$ cat src/rtl/data_mem_handler.sv
// Load/store bus handler: one bus transaction per memory instruction, stalls the pipeline until done.
// Optional MISALIGN_TRAP_EN: misaligned LW/SW complete immediately with bus_err and no bus request.
module data_mem_handler #(
  parameter int unsigned TIMEOUT_CYCLES = 255,
  parameter int unsigned ADDR_W         = 32
) (
  input  logic              clk,
  input  logic              rst,
  input  logic              read_mem,
  input  logic              write_mem,
  input  logic              load_byte,
  input  logic              store_byte,
  input  logic [ADDR_W-1:0] address,
  input  logic [31:0]       store_data,
  output logic [31:0]       load_data,
  output logic              stall,
  output logic              done,
  output logic              bus_err,
  output logic              bus_req,
  output logic              bus_we,
  output logic [ADDR_W-1:0] bus_addr,
  output logic [31:0]       bus_wdata,
  output logic [3:0]        bus_sel,
  input  logic              bus_ack,
  input  logic [31:0]       bus_rdata
);

  localparam int unsigned     CNT_W    = (TIMEOUT_CYCLES > 1) ? $clog2(TIMEOUT_CYCLES) : 1;
  localparam logic [CNT_W-1:0] CNT_LAST = CNT_W'(TIMEOUT_CYCLES - 1);

  typedef enum logic [1:0] {IDLE, BUSY, DONE} state_t;

  state_t             state_q, state_d;
  logic [CNT_W-1:0]   cnt_q, cnt_d;
  logic               is_write_q, is_write_d;
  logic               is_byte_q, is_byte_d;
  logic [1:0]         lane_q, lane_d;
  logic               err_q, err_d;
  logic [31:0]        load_data_q, load_data_d;
  logic               bus_req_q, bus_req_d;
  logic               bus_we_q, bus_we_d;
  logic [ADDR_W-1:0]  bus_addr_q, bus_addr_d;
  logic [31:0]        bus_wdata_q, bus_wdata_d;
  logic [3:0]         bus_sel_q, bus_sel_d;

  logic       req;
  logic       req_byte;
  logic       misalign;
  logic       timeout_hit;
  logic [7:0] rd_byte;

  assign req         = read_mem | write_mem;
  // Write wins when both decode outputs are high, so byte-ness follows the store flag.
  assign req_byte    = write_mem ? store_byte : load_byte;
`ifdef MISALIGN_TRAP_EN
  assign misalign    = !req_byte && (address[1:0] != 2'b00);
`else
  assign misalign    = 1'b0;
`endif
  assign timeout_hit = (cnt_q == CNT_LAST);
  assign rd_byte     = bus_rdata[8*lane_q +: 8];

  always_ff @(posedge clk or posedge rst) begin
    if (rst) state_q <= IDLE;
    else     state_q <= state_d;
  end

  always_comb begin
    state_d = state_q;
    unique case (state_q)
      IDLE:    if (req) state_d = misalign ? DONE : BUSY;
      BUSY:    if (bus_ack || timeout_hit) state_d = DONE;
      DONE:    state_d = IDLE;
      default: state_d = IDLE;
    endcase
  end

  always_comb begin
    stall   = ((state_q == IDLE) && req) || (state_q == BUSY);
    done    = (state_q == DONE);
    bus_err = (state_q == DONE) && err_q;
  end

  always_comb begin
    cnt_d       = cnt_q;
    is_write_d  = is_write_q;
    is_byte_d   = is_byte_q;
    lane_d      = lane_q;
    err_d       = err_q;
    load_data_d = load_data_q;
    bus_req_d   = bus_req_q;
    bus_we_d    = bus_we_q;
    bus_addr_d  = bus_addr_q;
    bus_wdata_d = bus_wdata_q;
    bus_sel_d   = bus_sel_q;
    unique case (state_q)
      IDLE: begin
        cnt_d = '0;
        err_d = 1'b0;
        if (req) begin
          is_write_d = write_mem;
          is_byte_d  = req_byte;
          lane_d     = address[1:0];
          if (misalign) begin
            err_d       = 1'b1;
            load_data_d = '0;
          end else begin
            bus_req_d   = 1'b1;
            bus_we_d    = write_mem;
            bus_addr_d  = {address[ADDR_W-1:2], 2'b00};
            bus_sel_d   = (write_mem && store_byte) ? (4'b0001 << address[1:0]) : 4'b1111;
            bus_wdata_d = (write_mem && store_byte) ? {4{store_data[7:0]}} : store_data;
          end
        end
      end
      BUSY: begin
        cnt_d = cnt_q + 1'b1;
        if (bus_ack || timeout_hit) begin
          bus_req_d   = 1'b0;
          bus_we_d    = 1'b0;
          bus_addr_d  = '0;
          bus_wdata_d = '0;
          bus_sel_d   = '0;
          if (bus_ack) begin
            err_d = 1'b0;
            if (!is_write_q)
              load_data_d = is_byte_q ? {{24{rd_byte[7]}}, rd_byte} : bus_rdata;
          end else begin
            err_d       = 1'b1;
            load_data_d = '0;
          end
        end
      end
      DONE:    cnt_d = '0;
      default: cnt_d = '0;
    endcase
  end

  always_ff @(posedge clk or posedge rst) begin
    if (rst) begin
      cnt_q       <= '0;
      is_write_q  <= 1'b0;
      is_byte_q   <= 1'b0;
      lane_q      <= '0;
      err_q       <= 1'b0;
      load_data_q <= '0;
      bus_req_q   <= 1'b0;
      bus_we_q    <= 1'b0;
      bus_addr_q  <= '0;
      bus_wdata_q <= '0;
      bus_sel_q   <= '0;
    end else begin
      cnt_q       <= cnt_d;
      is_write_q  <= is_write_d;
      is_byte_q   <= is_byte_d;
      lane_q      <= lane_d;
      err_q       <= err_d;
      load_data_q <= load_data_d;
      bus_req_q   <= bus_req_d;
      bus_we_q    <= bus_we_d;
      bus_addr_q  <= bus_addr_d;
      bus_wdata_q <= bus_wdata_d;
      bus_sel_q   <= bus_sel_d;
    end
  end

  assign load_data = load_data_q;
  assign bus_req   = bus_req_q;
  assign bus_we    = bus_we_q;
  assign bus_addr  = bus_addr_q;
  assign bus_wdata = bus_wdata_q;
  assign bus_sel   = bus_sel_q;

endmodule

$ cat config.mk
export PLATFORM = asap7
export DESIGN_NAME = data_mem_handler
export DESIGN_NICKNAME = d
export VERILOG_FILES = /design/src/rtl/data_mem_handler.sv
export SDC_FILE = /design/constraint.sdc
export NUM_CORES = 1
export LEC_CHECK = 0
export ABC_AREA = 1
export BUFFER_PORTS_ARGS = -buffer_cell BUFx2_ASAP7_75t_R
export CAP_MARGIN = 0
export CORE_MARGIN = 0.75
export CORE_UTILIZATION = 49
export CORNER = BC
export CTS_BUF_LIST = BUFx8_ASAP7_75t_R BUFx16f_ASAP7_75t_R
export DETAILED_ROUTE_END_ITERATION = 8
export GPL_ROUTABILITY_DRIVEN = 0
export HOLD_SLACK_MARGIN = 10.0
export PLACE_DENSITY_LB_ADDON = 0.25
export SKIP_LAST_GASP = 1
export SLEW_MARGIN = 20
export SYNTH_ARGS = -nofsm -noshare
export SYNTH_HDL_FRONTEND = slang
export SYNTH_SLANG_ARGS = --single-unit
$ cat constraint.sdc
# times in ps, capacitances in fF
create_clock -name clk -period 240 [get_ports clk]
set_clock_uncertainty 20 [all_clocks]
set_input_delay 24 -clock clk [delete_from_list [all_inputs] [get_ports clk]]
set_output_delay 24 -clock clk [all_outputs]
set_load 2 [all_outputs]
$ cat asap7_excerpts/config.mk
# Excerpt of asap7/config.mk
# The design's config.mk overrides what is set with ?=.
export DONT_USE_CELLS          = *x1p*_ASAP7* *xp*_ASAP7*
export DONT_USE_CELLS          += SDF* ICG*
export MIN_ROUTING_LAYER       ?= M2
export MIN_CLK_ROUTING_LAYER   ?= M4
export MAX_ROUTING_LAYER       ?= M7
$ cat asap7_excerpts/tech.lef
# Excerpt of asap7/lef/asap7_tech_1x_201209.lef
LAYER M2
  TYPE ROUTING ;
  DIRECTION HORIZONTAL ;
  WIDTH 0.018 ;
  PITCH 0.045 0.036 ;
END M2
LAYER M3
  TYPE ROUTING ;
  DIRECTION VERTICAL ;
  PITCH 0.036 ;
  WIDTH 0.018 ;
END M3
LAYER M4
  TYPE ROUTING ;
  DIRECTION HORIZONTAL ;
  PITCH 0.048 ;
  WIDTH 0.024 ;
END M4
LAYER M5
  TYPE ROUTING ;
  DIRECTION VERTICAL ;
  PITCH 0.048 ;
  WIDTH 0.024 ;
END M5
LAYER M6
  TYPE ROUTING ;
  DIRECTION HORIZONTAL ;
  PITCH 0.064 ;
  WIDTH 0.032 ;
END M6
LAYER M7
  TYPE ROUTING ;
  DIRECTION VERTICAL ;
  PITCH 0.064 ;
  WIDTH 0.032 ;
  TYPE ROUTING ;
  DIRECTION VERTICAL ;
END M7
# Excerpt of asap7/lef/asap7sc7p5t_28_R_1x_220121a.lef
SITE asap7sc7p5t
  CLASS CORE ;
  SIZE 0.054 BY 0.270 ;
END asap7sc7p5t
$ cat asap7_excerpts/setRC.tcl
# Excerpt of asap7/setRC.tcl
# kohm/um and fF/um, for estimates until the routed wires are extracted.
set_layer_rc -layer M2 -resistance 4.62311E-02 -capacitance 1.84542E-01
set_layer_rc -layer M3 -resistance 3.63251E-02 -capacitance 1.53955E-01
set_layer_rc -layer M4 -resistance 2.03083E-02 -capacitance 1.89434E-01
set_layer_rc -layer M5 -resistance 1.93005E-02 -capacitance 1.71593E-01
set_layer_rc -layer M6 -resistance 1.18619E-02 -capacitance 1.76146E-01
set_layer_rc -layer M7 -resistance 1.25311E-02 -capacitance 1.47030E-01
set_wire_rc -signal -resistance 3.23151E-02 -capacitance 1.73323E-01
set_wire_rc -clock -resistance 5.13971E-02 -capacitance 1.44549E-01
$ cat asap7_excerpts/cells.lib
/* Parts of the Liberty data used for synthesis and timing (excerpt, values as in the source). It
   holds, for a selection of cell families, the type with the most total area after synthesis of run
   1. Some cells of the worst setup path after layout of run 1 are included. Some of that path's
   arcs have their delay table, with only the index points near the path's slews and loads. Of an
   arc's conditions, only those that set its delay on the path are kept. All files have the units
   and conditions of the first. Other cells, attributes and tables are omitted. */
/* asap7/lib/NLDM/asap7sc7p5t_INVBUF_RVT_FF_nldm_220122.lib.gz */
library (asap7sc7p5t_INVBUF_RVT_FF_nldm_211120) {
  delay_model : table_lookup;
  capacitive_load_unit (1,ff);
  leakage_power_unit : "1pW";
  time_unit : "1ps";
  voltage_unit : "1V";
  input_threshold_pct_fall : 50;
  input_threshold_pct_rise : 50;
  nom_temperature : 0;
  nom_voltage : 0.77;
  output_threshold_pct_fall : 50;
  output_threshold_pct_rise : 50;
  slew_lower_threshold_pct_fall : 10;
  slew_lower_threshold_pct_rise : 10;
  slew_upper_threshold_pct_fall : 90;
  slew_upper_threshold_pct_rise : 90;
  operating_conditions (PVT_0P77V_0C) {
    process : 1;
    temperature : 0;
    voltage : 0.77;
  }
  lu_table_template (delay_template_7x7_x1) {
    variable_1 : input_net_transition;
    variable_2 : total_output_net_capacitance;
  }
  cell (BUFx2_ASAP7_75t_R) {
    area : 0.0729;
    pin (Y) {
      direction : output;
      function : "A";
      timing () {
        related_pin : "A";
        timing_sense : positive_unate;
        timing_type : combinational;
        cell_rise (delay_template_7x7_x1) {
          index_1 ("5, 10, 20");
          index_2 ("1.44, 2.88, 5.76");
          values ( \
            "12.833, 15.1458, 19.2469", \
            "14.375, 16.6819, 20.7855", \
            "17.1077, 19.4002, 23.4934" \
          );
        }
      }
    }
    pin (A) {
      direction : input;
      capacitance : 0.577042;
    }
  }
  cell (INVx1_ASAP7_75t_R) {
    area : 0.04374;
    leakage_power () {
      value : 32.6162;
    }
    pin (Y) {
      direction : output;
      function : "!A";
    }
    pin (A) {
      direction : input;
      capacitance : 0.683716;
    }
  }
  cell (INVx2_ASAP7_75t_R) {
    area : 0.05832;
    pin (Y) {
      direction : output;
      function : "!A";
      timing () {
        related_pin : "A";
        timing_sense : negative_unate;
        timing_type : combinational;
        cell_fall (delay_template_7x7_x1) {
          index_1 ("10, 20, 40, 80");
          index_2 ("2.88, 5.76, 11.52, 23.04");
          values ( \
            "7.70026, 11.1566, 17.8942, 31.1912", \
            "9.84565, 14.151, 21.0103, 34.3626", \
            "12.6278, 18.3764, 26.9845, 40.8532", \
            "15.9492, 23.5895, 35.3561, 52.8341" \
          );
        }
      }
    }
    pin (A) {
      direction : input;
      capacitance : 1.32045;
    }
  }
}
/* asap7/lib/NLDM/asap7sc7p5t_OA_RVT_FF_nldm_211120.lib.gz */
library (asap7sc7p5t_OA_RVT_FF_nldm_211120) {
  lu_table_template (delay_template_7x7_x1) {
    variable_1 : input_net_transition;
    variable_2 : total_output_net_capacitance;
  }
  cell (OAI21x1_ASAP7_75t_R) {
    area : 0.11664;
    leakage_power () {
      value : 91.5746;
    }
    pin (Y) {
      direction : output;
      function : "(!A1 * !A2) + (!B)";
      timing () {
        related_pin : "B";
        timing_sense : negative_unate;
        timing_type : combinational;
        when : "(!A1 * A2)";
        cell_rise (delay_template_7x7_x1) {
          index_1 ("5, 10");
          index_2 ("0.72, 1.44");
          values ( \
            "4.5153, 5.54415", \
            "5.77036, 7.0775" \
          );
        }
      }
    }
    pin (A1) {
      direction : input;
      capacitance : 1.23921;
    }
    pin (A2) {
      direction : input;
      capacitance : 1.07892;
    }
    pin (B) {
      direction : input;
      capacitance : 1.37889;
    }
  }
}
/* asap7/lib/NLDM/asap7sc7p5t_SIMPLE_RVT_FF_nldm_211120.lib.gz */
library (asap7sc7p5t_SIMPLE_RVT_FF_nldm_250407) {
  lu_table_template (delay_template_7x7) {
    variable_1 : input_net_transition;
    variable_2 : total_output_net_capacitance;
  }
  cell (NAND2x1_ASAP7_75t_R) {
    area : 0.08748;
    cell_leakage_power : 73.0228;
    leakage_power () {
      value : 73.0228;
    }
    pin (Y) {
      direction : output;
      function : "(!A) + (!B)";
      timing () {
        related_pin : "B";
        timing_sense : negative_unate;
        timing_type : combinational;
        cell_fall (delay_template_7x7) {
          index_1 ("20, 40");
          index_2 ("0.72, 1.44");
          values ( \
            "7.52647, 9.95867", \
            "9.01385, 12.2779" \
          );
        }
      }
    }
    pin (A) {
      direction : input;
      capacitance : 1.07898;
    }
    pin (B) {
      direction : input;
      capacitance : 1.08055;
    }
  }
  cell (OR3x1_ASAP7_75t_R) {
    area : 0.08748;
    pin (Y) {
      direction : output;
      function : "(A) + (B) + (C)";
      timing () {
        related_pin : "B";
        timing_sense : positive_unate;
        timing_type : combinational;
        cell_fall (delay_template_7x7) {
          index_1 ("10, 20, 40, 80");
          index_2 ("0.72, 1.44, 2.88");
          values ( \
            "20.2748, 22.8326, 27.0857", \
            "22.4748, 25.0305, 29.2927", \
            "25.9875, 28.6273, 33.0291", \
            "31.447, 34.216, 38.7115" \
          );
        }
      }
    }
    pin (A) {
      direction : input;
      capacitance : 0.653695;
    }
    pin (B) {
      direction : input;
      capacitance : 0.613187;
    }
    pin (C) {
      direction : input;
      capacitance : 0.646268;
    }
  }
}
/* asap7/lib/NLDM/asap7sc7p5t_SEQ_RVT_FF_nldm_220123.lib */
library (asap7sc7p5t_SEQ_RVT_FF_nldm_220123) {
  lu_table_template (delay_template_7x7) {
    variable_1 : input_net_transition;
    variable_2 : total_output_net_capacitance;
  }
  cell (DFFASRHQNx1_ASAP7_75t_R) {
    area : 0.37908;
    leakage_power () {
      value : 190.671;
    }
    pin (QN) {
      direction : output;
      function : "IQN";
      timing () {
        related_pin : "CLK";
        timing_sense : non_unate;
        timing_type : rising_edge;
        cell_rise (delay_template_7x7) {
          index_1 ("5, 10");
          index_2 ("1.44, 2.88, 5.76");
          values ( \
            "40.4758, 46.3054, 55.9834", \
            "42.001, 47.8334, 57.5094" \
          );
        }
      }
    }
    pin (CLK) {
      direction : input;
      capacitance : 0.503152;
    }
    pin (D) {
      direction : input;
      capacitance : 0.623429;
    }
    pin (RESETN) {
      direction : input;
      capacitance : 0.802909;
    }
    pin (SETN) {
      direction : input;
      capacitance : 1.16446;
    }
    ff (IQN,IQNN) {
      clear : "!SETN";
      clocked_on : "CLK";
      next_state : "!D";
      preset : "!RESETN";
    }
  }
}
# == Use of the excerpt's cells after synthesis of run 1 ==
# synth_cell_usage
lib_cell,n,total_area_um2
DFFASRHQNx1,115,43.594
OAI21x1,146,17.029
NAND2x1,111,9.710
INVx1,119,5.205
BUFx2,24,1.750
INVx2,2,0.117
OR3x1,1,0.087
types not in the excerpt (20),158,15.805
all cells,676,93.297

# == Worst setup path after layout of run 1, arc by arc ==
# With extracted wires. A load is pins plus wire; the timer also models wire resistance, so a delay can differ from the table's value at that load.
# layout_launch
kind,reg-to-reg
launch_clk_at_ps,57.4
# layout_arcs
lib_cell,arc,edge_in_out,input_wire_delay_ps,input_slew_ps,fanout,output_load_fF,arc_delay_ps,t_out_ps
DFFASRHQNx1,CLK->QN,rise->rise,0.0,9.4,3,2.93,47.7,105.1
INVx2,A->Y,rise->fall,0.2,28.0,5,6.09,16.1,121.4
OR3x1,B->Y,fall->fall,0.3,21.3,2,2.22,27.5,149.2
INVx2,A->Y,fall->rise,0.2,16.5,12,16.18,26.2,175.6
BUFx6f,A->Y,rise->rise,3.5,55.1,19,24.05,27.6,206.8
NAND2x1,B->Y,rise->fall,7.9,39.1,1,0.80,9.3,224.0
BUFx2,A->Y,fall->fall,0.1,12.4,1,1.80,16.2,240.3
OAI21x1,B->Y,fall->rise,0.3,8.1,1,0.64,5.2,245.7
BUFx2,A->Y,rise->rise,0.0,19.3,1,0.76,15.8,261.6
# layout_capture
arrival_ps,261.6
t_required_ps,263.0
setup_slack_ps,1.3

==> impl_metrics.tcl, run 1 <==
set metrics [dict create \
    ys_ff_latch 115 \
    seq_area_frac_synth_pct 46.7 \
    criticalPathCategory "flip-flop to flip-flop" \
    routed_via_density 6.09 \
    initial_utilization_pct 50.2 \
    die_h_microns 15.3 \
    regToRegEndpoint "bus_wdata[5]$_DFFE_PP0P_" \
    power_density_nw_per_um2 33800 \
    rows 50 \
    die_w_microns 15.3 \
    grt_pass1_wl_mm 3.84 \
    layout_commonest_cell "BUFx2" \
    cts_sinks 115 \
    synth_warnings 1 \
    clkTransAtPathRegs_ps 10 \
    cts_tree "built" \
    status "finished, final reports clean" \
    max-cap-violations 0 \
    hpwlAfterDp_mm 1.51 \
    syn_avg_cell_area_sq_um 0.138 \
    reg2reg_setup_slack_ps 1 \
    final_nets 1544 \
    reg2reg_depth 8 \
    power.total_mw 5.19 \
    h-tree-depth 4 \
    cts_resized 0 \
    remaining_drc_errors 0 \
    diodes 0 \
    clk_latency_ps 58 \
    synthCells 676 \
    areaGrowthSynthToFinish_pct 64.7 \
    cp-startpoint "state_q[0]$_DFFE_PP0P_" \
    cts_root_buf "BUFx8" \
    drive_above_1_share_pct 51.6 \
    clock.fmax_mhz 4190 \
    yosysUniqueCellTypes 27 \
    hold_depth 7 \
    slew_headroom_pct 66.2 \
    dieArea_sq_um 234 \
    path_max_fanout 19 \
    setup_viol 0 \
    fill_cells 714 \
    crit_path_end "bus_wdata[5]$_DFFE_PP0P_" \
    routedWlPerCell_microns 1.89 \
    most-common-layout-cells "BUFx2, OAI21x1, INVx1" \
    grt_usage_pct 13.1 \
    post-route-period-util_pct 99.4 \
    clockBufferDepth 2 \
    end_kind "flip-flop" \
    reg2reg_from "state_q[0]$_DFFE_PP0P_" \
    required_ps 263 \
    num_vias 9463 \
    leakagePower_nw 80.0 \
    max-vdd-ir-drop_uv 10300 \
    grt_pass1_vias 8090 \
    grt_max_degree 37 \
    ios 208 \
    dr.pass1.iters 5 \
    postLayoutCoreUtil_pct 82.7 \
    arrival_ps 262 \
    startpoint_type "flip-flop" \
    tightest_slew_ps 108 \
    port_buffers 205 \
    antenna_left 0 \
    drt_iter0_drc 195 \
    holdCritPathClass "input pin to flip-flop" \
    cts_buffers 17 \
    min_period_ps 239 \
    detail_route.wirelength_mm 2.93 \
    slew_violations 0 \
    syn-cell-area_sq_um 93.3 \
    fp.coreArea_sq_um 186 \
    gr-total-overflow 0 \
    hold_viol_final 0 \
]
==> cell type report <==
cell class                      instances  area [sq um]  share of cell area (%)
Clock inverter                         14          1.24                   0.806
Inverter                              123          5.55                    3.61
Clock buffer                           18          5.48                    3.57
Tie cell                              117          5.12                    3.33
Tap cell                              100          2.92                    1.90
Sequential cell                       115          43.6                    28.4
Multi-Input combinational cell        394          39.8                    25.9
Timing Repair Buffer                  673          50.0                    32.5
==> cells by family (layout without fill, tap and decap cells) <==
logic type      count (synthesis)  count (layout)  share of synthesized area [%]
compound gates                206             206                           24.7
simple gates                  188             188                           18.0
buf+inv                       165             828                           10.5
flops                         115             115                           46.7
other cells                     2             117                         0.0938
==> report_power, final <==
group / switching [mW] / total (mW) / internal, mW
Sequential: 0.268 / 1.43 / 1.17
Clock: 0.406 / 1.09 / 0.687
Combinational: 1.48 / 2.67 / 1.19
Total: 2.15 / 5.19 / 3.04
==> per-layer routing <==
metal	track usage, %	vias to the layer above	wire (microns)
M4	4.36	185	335
M7	0	-	0
M1	-	3516	-
M6	0	0	0
M5	4.88	2	163
M3	28.3	801	1570
M2	26.3	4959	866
==> worst min-delay path by stage <==
stage | startpoint | end
6_report | bus_rdata[8] | load_data[8]$_DFFE_PP0P_
5_1_grt | store_data[7] | bus_wdata[7]$_DFFE_PP0P_
4_1_cts | store_data[12] | bus_wdata[12]$_DFFE_PP0P_
3_5_place_dp | bus_addr[16]$_DFFE_PP0P_ | bus_addr[16]$_DFFE_PP0P_
3_3_place_gp | bus_addr[16]$_DFFE_PP0P_ | bus_addr[16]$_DFFE_PP0P_
2_1_floorplan | address[2] | bus_addr[2]$_DFFE_PP0P_
==> metrics by stage <==
stage / hold slack (ps) / cells / cell area, sq um / setup TNS (ps) / setup WS, ps
final: 10.1 / 1554 / 154 / 0 / 1.34
after global routing: 11.1 / 1554 / 154 / -1.27 / -1.19
after CTS: -28.8 / 1335 / 138 / 0 / 11.3
after detailed placement: 18.0 / 1078 / 115 / 0 / 36.4
after global placement: 17.8 / 1078 / 115 / 0 / 39.4
after floorplan: 6.31 / 791 / 98.3 / 0 / 37.9
==> state kept, by name, indices dropped and copies added (netlist names) <==
| register | flops |
|---|---|
| bus_wdata | 32 |
| load_data | 32 |
| bus_addr | 30 |
| cnt_q | 8 |
| bus_sel | 4 |
| lane_q | 2 |
| state_q | 2 |
| bus_req | 1 |
| bus_we | 1 |
| err_q | 1 |
| is_byte_q | 1 |
| is_write_q | 1 |
==> cell usage after synthesis (all sizes together) <==
library cell    n  share of area (%)
AO21           37                3.5
TIEHI           1              0.047
TIELO           1              0.047
BUF            42                4.6
AOI21           7               0.88
DFFASRHQN     115                 47
OAI21         146                 18
INV           123                5.9
OR2             3               0.28
OR3             1              0.094
NAND2         113                 11
OAI22           7                1.1
NAND3           1               0.17
NOR2           29                2.8
OA21            8               0.88
AOI22           1               0.16
AND2           26                2.5
AND3           15                1.4
==> timing repair <==
action,in CTS,in global routing
endpoints found under the hold margin,157,84
hold buffers,225,217
setup buffers,0,2
endpoints found under the setup margin,0,1
==> worst max-delay path: stages, from the launching register on <==
cell	delay, ps
DFFASRHQNx1	48
INVx2	16
OR3x1	27
INVx2	26
BUFx6f	28
NAND2x1	9
BUFx2	16
OAI21x1	5
BUFx2	16
Note: power is estimated with default switching activity, not from simulation.
==> inputs of run 2 (changes only) <==
--- a/config.mk
+++ b/config.mk
@@ -16,6 +16,7 @@
 export GPL_ROUTABILITY_DRIVEN = 0
 export HOLD_SLACK_MARGIN = 10.0
 export PLACE_DENSITY_LB_ADDON = 0.25
+export REMOVE_ABC_BUFFERS = 1
 export SKIP_LAST_GASP = 1
 export SLEW_MARGIN = 20
 export SYNTH_ARGS = -nofsm -noshare
==> impl_metrics.tcl, run 2 (synthesis gave the netlist of run 1 again) <==
set metrics [dict create \
    status "finished, violations left" \
    violations "setup timing" \
    clkTransAtPathRegs_ps 10 \
    power.switching_mw 2.22 \
    end_kind "flip-flop" \
    die_h_microns 15.3 \
    placed_cells 1076 \
    hpwlAfterDp_mm 1.50 \
    clockBufferDepth 2 \
    swShare_pct 41.8 \
    grt_pass1_vias 7969 \
    max-cap-violations 0 \
    hold_viol_final 0 \
    initial_utilization_pct 50.2 \
    cts_sinks 115 \
    slew_headroom_pct 68.9 \
    layout_commonest_cell "BUFx2" \
    diodes 0 \
    tightest_slew_ps 99.5 \
    gr-total-overflow 0 \
    required_ps 262 \
    clockPowerShare_pct 21.3 \
    p_seq_share_pct 27.2 \
    setup_viol 8 \
    setup_tns_ps -13.0 \
    arrival_ps 264 \
    slew_violations 0 \
    final_nets 1565 \
    grt_usage_pct 12.9 \
    post-route-period-util_pct 101 \
    startpoint_type "flip-flop" \
    cts_buffers 17 \
    cts_root_buf "BUFx8" \
    ios 208 \
    criticalPathCategory "flip-flop to flip-flop" \
    placed_area_sq_um 115 \
    p_int_mw 3.09 \
    leakagePower_nw 81.9 \
    grt_pass1_wl_mm 3.80 \
    clock.fmax_mhz 4120 \
    cts_tree "built" \
    holdCritPathClass "input pin to flip-flop" \
    dr.pass1.iters 4 \
    drive_above_1_share_pct 52.3 \
    areaGrowthSynthToFinish_pct 67.3 \
    power_density_nw_per_um2 34000 \
    grt_max_degree 40 \
    design_area_sq_um 156 \
    max-vdd-ir-drop_uv 10900 \
    path_max_fanout 26 \
    most-common-layout-cells "BUFx2, OAI21x1, INVx1" \
    drt_iter0_drc 209 \
    routed_via_density 6.37 \
    h-tree-depth 4 \
    postLayoutCoreUtil_pct 84.0 \
    rsz0062_at_grt "true" \
    port_buffers 205 \
    fin_ws_ps -2.72 \
    antenna_left 0 \
    finalNonFillerCells 1575 \
    routedWlPerCell_microns 2.04 \
    die_w_microns 15.3 \
    min_period_ps 243 \
    rows 50 \
    detail_route.wirelength_mm 3.21 \
    remaining_drc_errors 0 \
    fp.coreArea_sq_um 186 \
    num_vias 10036 \
    p_comb_share_pct 51.5 \
    dp_slack_ps 28.8 \
    clk_latency_ps 58 \
    dieArea_sq_um 234 \
]
run 2: cell count changes in the layout (fill, tap and decap cells not counted), sizes merged:
cell     change
BUF         +22
CKINVDC      +2
INV          -3
run 2: layout make-up:
type | count | area (sq um)
Multi-Input combinational cell | 394 | 39.8
Tap cell | 100 | 2.92
Timing Repair Buffer | 694 | 51.8
Tie cell | 117 | 5.12
Clock buffer | 19 | 5.66
Inverter | 123 | 5.55
Fill cell | 645 | 29.8
Sequential cell | 115 | 43.6
Clock inverter | 13 | 1.63
run 2: worst paths after layout:
check,endpoint,startpoint,slack (ps),depth (start not counted)
max in group asynchronous,bus_wdata[2]$_DFFE_PP0P_,rst,140,7
worst min-delay path,load_data[0]$_DFFE_PP0P_,bus_rdata[0],8,8
min in group asynchronous,bus_addr[27]$_DFFE_PP0P_,rst,14,7
worst min register to register,bus_wdata[28]$_DFFE_PP0P_,bus_wdata[28]$_DFFE_PP0P_,18,1
worst max register to register,bus_addr[4]$_DFFE_PP0P_,state_q[1]$_DFFE_PP0P_,-3,8
worst max-delay path,bus_addr[4]$_DFFE_PP0P_,state_q[1]$_DFFE_PP0P_,-3,8
run 2: stage by stage:
step	total power [mW]	hold WS [ps]
6_report	5.31	8.42
4_1_cts	4.92	-29.0
3_5_place_dp	3.52	18.0
3_3_place_gp	3.50	17.7
2_1_floorplan	2.90	6.49
5_1_grt	5.44	7.80
run 2: power groups by stage:
stage | clock [mW] | sequential [mW] | combinational (mW)
global route | 1.16 | 1.46 | 2.83
detailed placement | 0 | 1.42 | 2.09
finish | 1.13 | 1.45 | 2.73
global placement | 0 | 1.43 | 2.07
floorplan | 0 | 1.44 | 1.46
CTS | 1.12 | 1.42 | 2.38
run 2: per-layer routing:
| metal | part of all wire (%) | global-route usage, % | routed length [microns] |
|---|---|---|---|
| M6 | 0 | 0 | 0 |
| M7 | 0 | 0 | 0 |
| M5 | 3.7 | 4.01 | 119 |
| M2 | 29 | 26.8 | 924 |
| M3 | 53 | 26.2 | 1710 |
| M4 | 14 | 6.22 | 456 |
run 2: timing repair:
item	4_1_cts	5_1_grt
endpoints found under the hold margin	175	94
setup buffers	0	4
hold buffers	223	240
gates resized for setup	0	3
setup endpoints to repair	0	33
run 2: worst max-delay path, stage by stage (launching register included):
cell	delay [ps]
DFFASRHQNx1	55
INVx1	14
OR3x1	27
INVx2	21
BUFx10	31
NAND2x1	11
BUFx2	16
OAI21x1	5
BUFx2	17
==> inputs of run 3 (changes only) <==
--- a/config.mk
+++ b/config.mk
@@ -17,6 +17,7 @@
 export HOLD_SLACK_MARGIN = 10.0
 export PLACE_DENSITY_LB_ADDON = 0.25
 export REMOVE_ABC_BUFFERS = 1
+export SETUP_SLACK_MARGIN = 5.0
 export SKIP_LAST_GASP = 1
 export SLEW_MARGIN = 20
 export SYNTH_ARGS = -nofsm -noshare
==> constraint.sdc (replaced) <==
# times in ps, capacitances in fF
create_clock -name clk -period 222 [get_ports clk]
set_clock_uncertainty 20 [all_clocks]
set_input_delay 22.2 -clock clk [delete_from_list [all_inputs] [get_ports clk]]
set_output_delay 22.2 -clock clk [all_outputs]
set_load 2 [all_outputs]
==> impl_metrics.tcl, run 3 (synthesis gave the netlist of run 1 again) <==
set metrics [dict create \
    arrival_ps 244 \
    clk_latency_ps 58 \
    reg2reg_setup_slack_ps 0.5 \
    detail_route.wirelength_mm 3.30 \
    post-route-period-util_pct 99.8 \
    min_period_ps 221 \
    routed_via_density 6.33 \
    grt_pass1_wl_mm 3.90 \
    status "finished, final reports clean" \
    dieArea_sq_um 234 \
    leakagePower_nw 81.9 \
    setup_viol 0 \
    fp.coreArea_sq_um 186 \
    grt_usage_pct 13.2 \
    dr.pass1.iters 4 \
    max-cap-violations 0 \
    diodes 0 \
    holdWs_ps 9.78 \
    hold_depth 6 \
    reg2reg_from "state_q[1]$_DFFE_PP0P_" \
    cts_sinks 115 \
    antenna_left 0 \
    cp-startpoint "state_q[1]$_DFFE_PP0P_" \
    slew_headroom_pct 74.4 \
    whs_endpoint "state_q[1]$_DFFE_PP0P_" \
    initial_utilization_pct 50.2 \
    regToRegEndpoint "bus_wdata[0]$_DFFE_PP0P_" \
    cts_root_buf "BUFx8" \
    most-common-layout-cells "BUFx2, OAI21x1, INVx1" \
    slew_violations 0 \
    criticalPathCategory "flip-flop to flip-flop" \
    final_nets 1583 \
    placed_area_sq_um 115 \
    ios 208 \
    die_h_microns 15.3 \
    drive_above_1_share_pct 52.8 \
    hold_viol_final 0 \
    holdCritPathClass "input pin to flip-flop" \
    cts_buffers 17 \
    port_buffers 205 \
    required_ps 245 \
    h-tree-depth 4 \
    remaining_drc_errors 0 \
    grt_pass1_vias 8090 \
    startpoint_type "flip-flop" \
    layout_commonest_cell "BUFx2" \
    reg2reg_depth 8 \
    clock.fmax_mhz 4520 \
    areaGrowthSynthToFinish_pct 68.3 \
    tightest_slew_ps 81.9 \
    cts_tree "built" \
    die_w_microns 15.3 \
    max-vdd-ir-drop_uv 11800 \
    fill_cells 636 \
    hpwlAfterDp_mm 1.54 \
    power_density_nw_per_um2 35200 \
    design_area_sq_um 157 \
    gr-total-overflow 0 \
    end_kind "flip-flop" \
    setup_tns_ps 0 \
    rsz0062_at_grt "true" \
    hp-start "bus_ack" \
    clockBufferDepth 2 \
    path_max_fanout 34 \
    routedWlPerCell_microns 2.07 \
    num_vias 10074 \
    grt_max_degree 35 \
    clkTransAtPathRegs_ps 9 \
    drt_iter0_drc 214 \
    rows 50 \
]
run 3: cell types whose count changed in the layout (fill, tap and decap cells not counted), sizes merged:
cell	previous run	this run
INV	134	135
BUF	713	730
CKINVDC	2	1
run 3: where the power goes:
group / internal (mW) / switching, mW
clock network: 0.736 / 0.425
registers: 1.26 / 0.298
logic: 1.19 / 1.61
total: 3.19 / 2.34
run 3: critical path, stage by stage (launching register included):
cell         delay, ps
DFFASRHQNx1         50
INVx1               14
OR3x1               28
INVx2               11
BUFx10              22
NAND2x1             11
BUFx2               17
OAI21x1              6
BUFx2               15
run 3: what timing repair did:
action,4_1_cts,5_1_grt
hold endpoints to repair,218,82
gates resized for setup,0,4
hold buffers,226,245
endpoints found under the setup margin,1,4
gates cloned,0,1
pin swaps,0,1
setup buffers,1,4
run 3: metrics by stage:
| stage | util, % | power, mW | instances | setup slack (ps) |
|---|---|---|---|---|
| 3_5_place_dp | 61.9 | 3.83 | 1084 | 15.7 |
| 5_1_grt | 84.5 | 5.66 | 1592 | -0.339 |
| 2_1_floorplan | - | 3.10 | 749 | -118 |
| 3_3_place_gp | 61.9 | 3.81 | 1084 | 17.4 |
| 4_1_cts | 74.5 | 5.17 | 1342 | 6.92 |
| 6_report | 84.5 | 5.52 | 1592 | 0.528 |
run 3: how the worst max path moves through the flow:
stage,endpoint,cells after the start
after floorplan,bus_addr[10]$_DFFE_PP0P_,4
after global placement,bus_wdata[25]$_DFFE_PP0P_,6
after detailed placement,bus_addr[18]$_DFFE_PP0P_,6
after CTS,bus_wdata[0]$_DFFE_PP0P_,7
after global routing,bus_wdata[0]$_DFFE_PP0P_,8
final,bus_wdata[0]$_DFFE_PP0P_,8
run 3: final cells by class:
type	instances	area, sq um	area share, %
multi-input combinational	394	39.9	25.4
tap	100	2.92	1.86
inverter	123	5.55	3.54
clock inverter	13	1.25	0.799
clock buffer	18	5.48	3.49
sequential	115	43.6	27.8
tie	117	5.12	3.26
timing repair buffer	712	53.2	33.9
run 3: per-layer routing:
metal / track usage, % / vias to the layer above / wire length [microns]
M4: 5.29 / 151 / 482
M1: - / 3593 / -
M7: 0 / - / 0
M6: 0 / 0 / 0
M5: 4.08 / 0 / 125
M3: 28.1 / 1069 / 1780
M2: 26.9 / 5261 / 907
